--- src/rtl/reflex_pkg.sv ---
// Shared types and constants for the reflex-measurement sequencer.
package reflex_pkg;

  typedef enum logic [2:0] {
    S_IDLE,
    S_ARM,
    S_WAIT,
    S_GO,
    S_DONE
  } state_t;

  localparam logic [7:0] LFSR_SEED = 8'hA5;
  // Feedback taps for x^8+x^6+x^5+x^4+1 on a left-shifting register: bits 7,5,4,3
  localparam logic [7:0] LFSR_TAPS = 8'b1011_1000;

endpackage

--- src/rtl/reflex_ctrl_lfsr8.sv ---
// 8-bit free-running Fibonacci LFSR; seed is non-zero so the state never locks up.
module lfsr8
  import reflex_pkg::*;
(
  input  logic       ck,
  input  logic       reset,
  output logic [7:0] q
);

  always_ff @(posedge ck or posedge reset) begin
    if (reset) q <= LFSR_SEED;
    else       q <= {q[6:0], ^(q & LFSR_TAPS)};
  end

endmodule

--- src/rtl/reflex_ctrl.sv ---
// Reflex round sequencer: random delay via external ds timer, then ms reaction count.
// Optional BEST_SCORE_EN adds a best-result tracker (best_ms/best_valid).
module reflex_ctrl
  import reflex_pkg::*;
#(
  parameter int MIN_DS   = 10,
  parameter int RANGE_DS = 32,
  parameter int MAX_MS   = 9999,
  parameter int RES_W    = 14
) (
  input  logic             ck,
  input  logic             reset,
  input  logic             start,
  input  logic             stop,
  input  logic             tick_ms,
  input  logic             tmr_zero,
  output logic             tmr_load,
  output logic [5:0]       tmr_value,
  output logic             led_go,
  output logic             busy,
  output logic [RES_W-1:0] result_ms,
  output logic             result_valid,
  output logic             false_start,
  output logic             timeout
`ifdef BEST_SCORE_EN
  ,
  output logic [RES_W-1:0] best_ms,
  output logic             best_valid
`endif
);

  localparam int RW = $clog2(RANGE_DS);

  state_t           state;
  logic [7:0]       lfsr;
  logic             start_q, stop_q;
  logic             start_press, stop_press;
  logic [RES_W-1:0] cnt;
  logic             unused_lfsr;

  lfsr8 u_lfsr (.ck(ck), .reset(reset), .q(lfsr));

  assign unused_lfsr = ^lfsr;
  assign start_press = start & ~start_q;
  assign stop_press  = stop & ~stop_q;

  always_ff @(posedge ck or posedge reset) begin
    if (reset) begin
      start_q <= 1'b0;
      stop_q  <= 1'b0;
    end else begin
      start_q <= start;
      stop_q  <= stop;
    end
  end

  always_ff @(posedge ck or posedge reset) begin
    if (reset) begin
      state        <= S_IDLE;
      tmr_load     <= 1'b0;
      tmr_value    <= '0;
      led_go       <= 1'b0;
      busy         <= 1'b0;
      cnt          <= '0;
      result_ms    <= '0;
      result_valid <= 1'b0;
      false_start  <= 1'b0;
      timeout      <= 1'b0;
    end else begin
      case (state)
        S_IDLE, S_DONE: begin
          if (start_press) begin
            state        <= S_ARM;
            busy         <= 1'b1;
            tmr_load     <= 1'b1;
            tmr_value    <= 6'(MIN_DS) + 6'(lfsr[RW-1:0]);
            result_ms    <= '0;
            result_valid <= 1'b0;
            false_start  <= 1'b0;
            timeout      <= 1'b0;
          end
        end
        S_ARM: begin
          tmr_load <= 1'b0;
          state    <= S_WAIT;
        end
        S_WAIT: begin
          // A press while the timer expires still counts as jumping the gun
          if (stop_press) begin
            state       <= S_DONE;
            busy        <= 1'b0;
            false_start <= 1'b1;
          end else if (tmr_zero) begin
            state  <= S_GO;
            led_go <= 1'b1;
            cnt    <= '0;
          end
        end
        S_GO: begin
          if (stop_press) begin
            state        <= S_DONE;
            busy         <= 1'b0;
            led_go       <= 1'b0;
            result_ms    <= cnt;
            result_valid <= 1'b1;
          end else if (tick_ms) begin
            if (cnt == RES_W'(MAX_MS)) begin
              state     <= S_DONE;
              busy      <= 1'b0;
              led_go    <= 1'b0;
              result_ms <= RES_W'(MAX_MS);
              timeout   <= 1'b1;
            end else begin
              cnt <= cnt + 1'b1;
            end
          end
        end
        default: state <= S_IDLE;
      endcase
    end
  end

`ifdef BEST_SCORE_EN
  always_ff @(posedge ck or posedge reset) begin
    if (reset) begin
      best_ms    <= '0;
      best_valid <= 1'b0;
    end else if (state == S_GO && stop_press) begin
      if (!best_valid || cnt < best_ms) best_ms <= cnt;
      best_valid <= 1'b1;
    end
  end
`endif

endmodule

--- config.mk ---
export PLATFORM = ihp-sg13g2
export DESIGN_NAME = reflex_ctrl
export DESIGN_NICKNAME = d
export VERILOG_FILES = /design/src/rtl/reflex_pkg.sv /design/src/rtl/reflex_ctrl_lfsr8.sv /design/src/rtl/reflex_ctrl.sv
export SDC_FILE = /design/constraint.sdc
export NUM_CORES = 1
export LEC_CHECK = 0
export BUFFER_PORTS_ARGS = -buffer_cell sg13g2_buf_2
export CORE_MARGIN = 18
export CORE_UTILIZATION = 60
export CTS_CLUSTER_DIAMETER = 50
export DETAILED_ROUTE_END_ITERATION = 8
export GPL_ROUTABILITY_DRIVEN = 1
export PLACE_DENSITY = 0.85
export REMOVE_ABC_BUFFERS = 1
export SKIP_LAST_GASP = 1
export SLEW_MARGIN = 0
export SYNTH_ARGS = -nofsm -noshare
export SYNTH_HDL_FRONTEND = slang
export SYNTH_HIERARCHICAL = 1
export SYNTH_SLANG_ARGS = --single-unit
--- constraint.sdc ---
create_clock -name ck -period 3.1 [get_ports ck]
set_input_delay 0.31 -clock ck [delete_from_list [all_inputs] [get_ports ck]]
set_output_delay 0.31 -clock ck [all_outputs]
set_load 0.01 [all_outputs]
==> results of run 1 <==
-- cells in the final DEF (no fill, tap or decap), drive strengths merged --
| cell | instances |
|---|---|
| mux2 | 4 |
| a21oi | 10 |
| buf | 53 |
| inv | 25 |
| nor2b | 9 |
| nand2b | 3 |
| nand2 | 18 |
| xor2 | 5 |
| nor3 | 2 |
| and3 | 2 |
| o21ai | 10 |
| or3 | 2 |
| a22oi | 10 |
| and4 | 5 |
| nand4 | 6 |
| xnor2 | 10 |
| nor4 | 1 |
| nand3 | 7 |
| dfrbpq | 53 |
| nand3b | 1 |
| a21o | 9 |
| and2 | 12 |
| nor2 | 20 |
-- layout make-up --
| type | instances | area (sq um) | area share |
|---|---|---|---|
| Timing Repair Buffer | 44 | 376 | 0.0790 |
| Inverter | 22 | 120 | 0.0252 |
| Multi-Input combinational cell | 146 | 1520 | 0.319 |
| Clock buffer | 9 | 131 | 0.0275 |
| Sequential cell | 53 | 2600 | 0.546 |
| Clock inverter | 3 | 16.3 | 0.00343 |
-- routing by layer --
layer | GRT usage | share of wire | vias to the layer above
Metal5 | 0 | 0 | -
Metal4 | 0 | 0.0081 | 0
Metal3 | 0.103 | 0.45 | 10
Metal2 | 0.154 | 0.54 | 707
Metal1 | - | - | 902
-- power breakdown --
| group | internal (mW) | switching (mW) |
|---|---|---|
| Combinational | 0.132 | 0.155 |
| Clock | 0.110 | 0.135 |
| Sequential | 1.10 | 0.0618 |
| Total | 1.34 | 0.352 |
-- critical path: stages, from the launching register on --
cell      delay, ns
dfrbpq_1       0.28
nor2_1         0.12
nand2_1        0.15
buf_1          0.19
buf_1          0.17
buf_1          0.17
nand2_1        0.08
a22oi_1        0.07
-- registers in the layout (all words and copies together), names as in the netlist --
signal,flops
start_q,1
tmr_load,1
stop_q,1
result_valid,1
u_lfsr/q,8
false_start,1
led_go,1
timeout,1
tmr_value,6
cnt,14
busy,1
result_ms,14
state,3
-- worst max path at each step --
stage | endpoint | slack [ns]
final | result_ms[1]$_DFFE_PP0P_ | 1.73
after global routing | result_ms[1]$_DFFE_PP0P_ | 1.63
after CTS | result_ms[1]$_DFFE_PP0P_ | 1.75
after detailed placement | cnt[3]$_DFFE_PP0P_ | 1.66
after global placement | cnt[3]$_DFFE_PP0P_ | 1.69
after floorplan | busy$_DFFE_PP0P_ | 1.80
==> metrics, run 1 <==
CTS tree=done; CP endpoint kind=flop; maximum clock path buffer count=2; Metal2 wire length=between 3 and 4 mm; number of max-cap violations=0; Final Critical Period=1.37 ns; WHS=roughly 0.17 ns; clk sinks=53; Fin Setup TNS=0 ns; Final setup viols=0; Hold Path Sink=start_q$_DFF_PP0_; Layout fillers=326; post_cts resized=0; r2r setup slk=1.73 ns; Critical Path AT=about 1.5 ns; number of inserted diodes=0; Post-Route Utilization=0.677; core area=0.00703 sq mm; YS warnings=4; Post-CTS Hold Buffers=0; max-fanout violation count=0; DRT iter0 DRCs=58; crit path kind=reg -> reg; worst hold start=start; iteration count of the initial detailed-routing pass=4; WL per Instance=approximately 22 um; share of cells above drive strength 1=0.181; remaining global-route overflow=0; overall power=1.70 mW; post-CTS setup buffers=0; RSZ-0062 raised after global routing=no; nets@finish=282; TritonCTS Buffers=9; row count=22; Mapped Cells=228; Vias=1619; Port Buffers=31; Chip Height=121 um; final instance area=0.00476 sq mm; average cell area after synthesis=around 19 sq um; reg2reg path depth=7; DRC=0; dpl cells=265; post-DP HPWL=4.77 mm; Crit Reg-Reg Startpoint=state[0]$_DFFE_PP0P_; clock root cell=buf_4; Die Footprint=0.0146 sq mm; drt total wl=6.20 mm; startpoint class of the critical path=flop; Layout Skew=0.00381 ns; Clock Latency Late Sink=0.23 ns; initial antenna violation count=0; Routed Antenna Nets=0; reg2reg end=result_ms[1]$_DFFE_PP0P_; dpl cell area=0.00461 sq mm; Slew Limit Fails=0; IO Pins=32; Final GP Congestion=0.486; GRT Overall Usage=0.0629; Hold Fails Final Rpt=0; first-pass GRT wire length=10.2 mm; Synth-to-Final Area Change=10.4%; Worst Tran Pin Value=0.318 ns; worst-path fanout max=8; Reg clk slew, reported paths=0.05 ns; Leakage=168 nW; mapped cell area=0.00431 sq mm; H-tree levels=3; Metal4 WL post-DR=50 um; Achievable Freq=732 MHz; Starting Density=0.613; Max-slew headroom=0.873; worst vdd ir=2.73 mV; fin cells=277; PD cells=356 mW/mm^2; routed wl Metal3=about 2.8 mm; hold crit path type=in -> reg; Post-Place Worst Slack=1.66 ns; vias in the first global route=1676; # Taps=0; largest net degree at the start of global routing=9; Setup WS post-layout=1.73 ns; crit path from=state[0]$_DFFE_PP0P_; Hold Path Depth=1; die width=121 um; run status=complete, no violations; final period utilization=0.441; Worst Path Required=3.20 ns; Via density=slightly below 6
(Power assumes the default switching activity.)
==> run 2: changes to the inputs <==
--- a/config.mk
+++ b/config.mk
@@ -5,13 +5,14 @@
 export SDC_FILE = /design/constraint.sdc
 export NUM_CORES = 1
 export LEC_CHECK = 0
+export ABC_AREA = 1
 export BUFFER_PORTS_ARGS = -buffer_cell sg13g2_buf_2
 export CORE_MARGIN = 18
-export CORE_UTILIZATION = 60
+export CORE_UTILIZATION = 57
 export CTS_CLUSTER_DIAMETER = 50
 export DETAILED_ROUTE_END_ITERATION = 8
 export GPL_ROUTABILITY_DRIVEN = 1
-export PLACE_DENSITY = 0.85
+export PLACE_DENSITY = 0.81
 export REMOVE_ABC_BUFFERS = 1
 export SKIP_LAST_GASP = 1
 export SLEW_MARGIN = 0
==> constraint.sdc (replaced) <==
create_clock -name ck -period 1.3 [get_ports ck]
set_input_delay 0.13 -clock ck [delete_from_list [all_inputs] [get_ports ck]]
set_output_delay 0.13 -clock ck [all_outputs]
set_load 0.01 [all_outputs]
==> metrics, run 2 <==
run status=complete, no violations; crit-path max cell delay=0.21 ns (-0.07 ns); mapped cell area=0.00442 sq mm (+2.7%); Layout fillers=382 (+17%); Port Buffers=31 (unchanged); Final Critical Period=1.28 ns (-0.0833 ns); DRC=0 (unchanged); Die Footprint=0.0154 sq mm (+5.6%); Clock Latency Late Sink=0.23 ns (about the same); Layout Skew=0.00312 ns (-0.000695 ns); Mapped Cells=267 (+17%); Routed Antenna Nets=0 (unchanged); die width=124 um (+2.8%); initial antenna violation count=0 (unchanged); GRT Overall Usage=0.0657 (+0.00279); DRT iter0 DRCs=96 (+66%); overall power=4.43 mW (+160%); worst vdd ir=4.66 mV (+71%); worst-path fanout max=5 (-3); core area=0.00764 sq mm (+8.7%); Critical Path AT=1.39 ns (-0.07 ns); CTS tree=done; largest net degree at the start of global routing=9 (unchanged); clock root cell=buf_4; Worst Tran Pin Value=0.232 ns (-0.0864 ns); Chip Height=124 um (+2.8%); Hold Fails Final Rpt=0 (unchanged); Post-Place Worst Slack=0.0380 ns (-1.62 ns); Final setup viols=0 (unchanged); CP endpoint kind=flop; IO Pins=32 (unchanged); Synth-to-Final Area Change=15.8%; Slew Limit Fails=0 (unchanged); Reg clk slew, reported paths=0.05 ns (about the same); TritonCTS Buffers=9 (unchanged); cell repeated most along the worst path=inv_2; max-fanout violation count=0 (unchanged); Worst Path Required=1.41 ns (-1.79 ns); Vias=1995 (+23%); routed wl Metal3=3.13 mm (+13%); PD cells=866 mW/mm^2 (+140%); crit path kind=reg -> reg; H-tree levels=3 (unchanged); post-DP HPWL=5.42 mm (+14%); Achievable Freq=779 MHz (+6.5%); nets@finish=349 (+24%); Setup WS post-layout=0.0165 ns (-1.72 ns); clk sinks=53 (unchanged); hold crit path type=in -> reg; top sig layer=Metal5; Leakage=185 nW (+10%); Starting Density=0.579 (-0.0341); dpl cells=313 (+18%); fin cells=344 (+24%); top flop regs=cnt x14, result_ms x14, u_lfsr/q x8; number of inserted diodes=0 (unchanged); WHS=0.220 ns (+0.0470 ns); startpoint class of the critical path=flop; drt total wl=7.30 mm (+18%); # Taps=0 (unchanged); maximum clock path buffer count=2 (unchanged); Final GP Congestion=0.475 (-2.2%); RSZ-0062 raised after global routing=yes; WL per Instance=21.2 um (-5.3%); CP max-delay cell=dfrbpq_2; remaining global-route overflow=0 (unchanged); commonest cells after routing, fill and taps aside=inv_1 (48), dfrbpq_1 (48), buf_2 (35); final period utilization=0.987 (+0.546); CP Cell Sequence=inv_2, nand3_1, inv_2, nor2_1, nor2_2, nand2_2, nor3_1, nand2_1, a21oi_1; average cell area after synthesis=16.6 sq um (-12%); Metal2 wire length=3.70 mm (+9.6%); number of max-cap violations=0 (unchanged); vias in the first global route=1929 (+15%); share of cells above drive strength 1=0.227 (+0.0462); Max-slew headroom=0.907 (+0.0345); Via density=5.80 (-0.78%); row count=23 (+4.5%); iteration count of the initial detailed-routing pass=4 (unchanged); first-pass GRT wire length=11.4 mm (+12%); Metal4 WL post-DR=403 um (+710%); YS warnings=4 (unchanged)
run 2: metal layers:
layer / vias up / GRT usage
Metal5: - / 0
Metal1: 1050 / -
Metal3: 67 / 0.106
Metal4: 6 / 0
Metal2: 872 / 0.164
run 2: path summary, 6_finish.rpt:
check,depth (start not counted),to,slack [ns],from
setup reg to reg,9,cnt[3]$_DFFE_PP0P_,0.02,state[2]$_DFFE_PP0P_
hold reg to reg,1,u_lfsr/q[7]$_DFF_PP1_,0.23,u_lfsr/q[6]$_DFF_PP0_
min in group asynchronous,2,cnt[12]$_DFFE_PP0P_,0.26,reset
hold / removal,4,state[0]$_DFFE_PP0P_,0.22,tmr_zero
setup / recovery,9,cnt[3]$_DFFE_PP0P_,0.02,state[2]$_DFFE_PP0P_
max in group asynchronous,4,result_ms[10]$_DFFE_PP0P_,0.66,reset
run 2: per-stage QoR:
stage | TNS, ns | area (sq um) | util
finish | 0 | 5120 | 0.671
global route | -0.679 | 5120 | 0.671
CTS | 0 | 4970 | 0.651
detailed placement | 0 | 4790 | 0.627
global placement | 0 | 4790 | 0.627
floorplan | -0.216 | 4330 | -
run 2: repair_timing:
| action | in CTS | in global routing |
|---|---|---|
| gates resized for setup | 0 | 11 |
| setup buffers | 0 | 17 |
| hold buffers | 2 | 0 |
| endpoints found under the hold margin | 2 | 0 |
| endpoints found under the setup margin | 0 | 20 |
run 2: critical path: cells and delay by family (launching register included):
family | cells | cell delay, ns
AOI/OAI and AO/OA | 1 | 0.08
DFF | 1 | 0.21
and+or+nand+nor | 6 | 0.73
buffers and inverters | 2 | 0.15
run 2: final cells by class:
| cell class | count | area (sq um) | area share |
|---|---|---|---|
| Sequential cell | 53 | 2610 | 0.509 |
| Timing Repair Buffer | 71 | 621 | 0.121 |
| Inverter | 52 | 307 | 0.0599 |
| Multi-Input combinational cell | 156 | 1440 | 0.282 |
| Clock inverter | 3 | 16.3 | 0.00319 |
| Clock buffer | 9 | 131 | 0.0255 |
run 2: power by group:
part	switching, mW	internal [mW]
clock	0.326	0.262
sequential	0.115	2.65
combinational	0.620	0.461
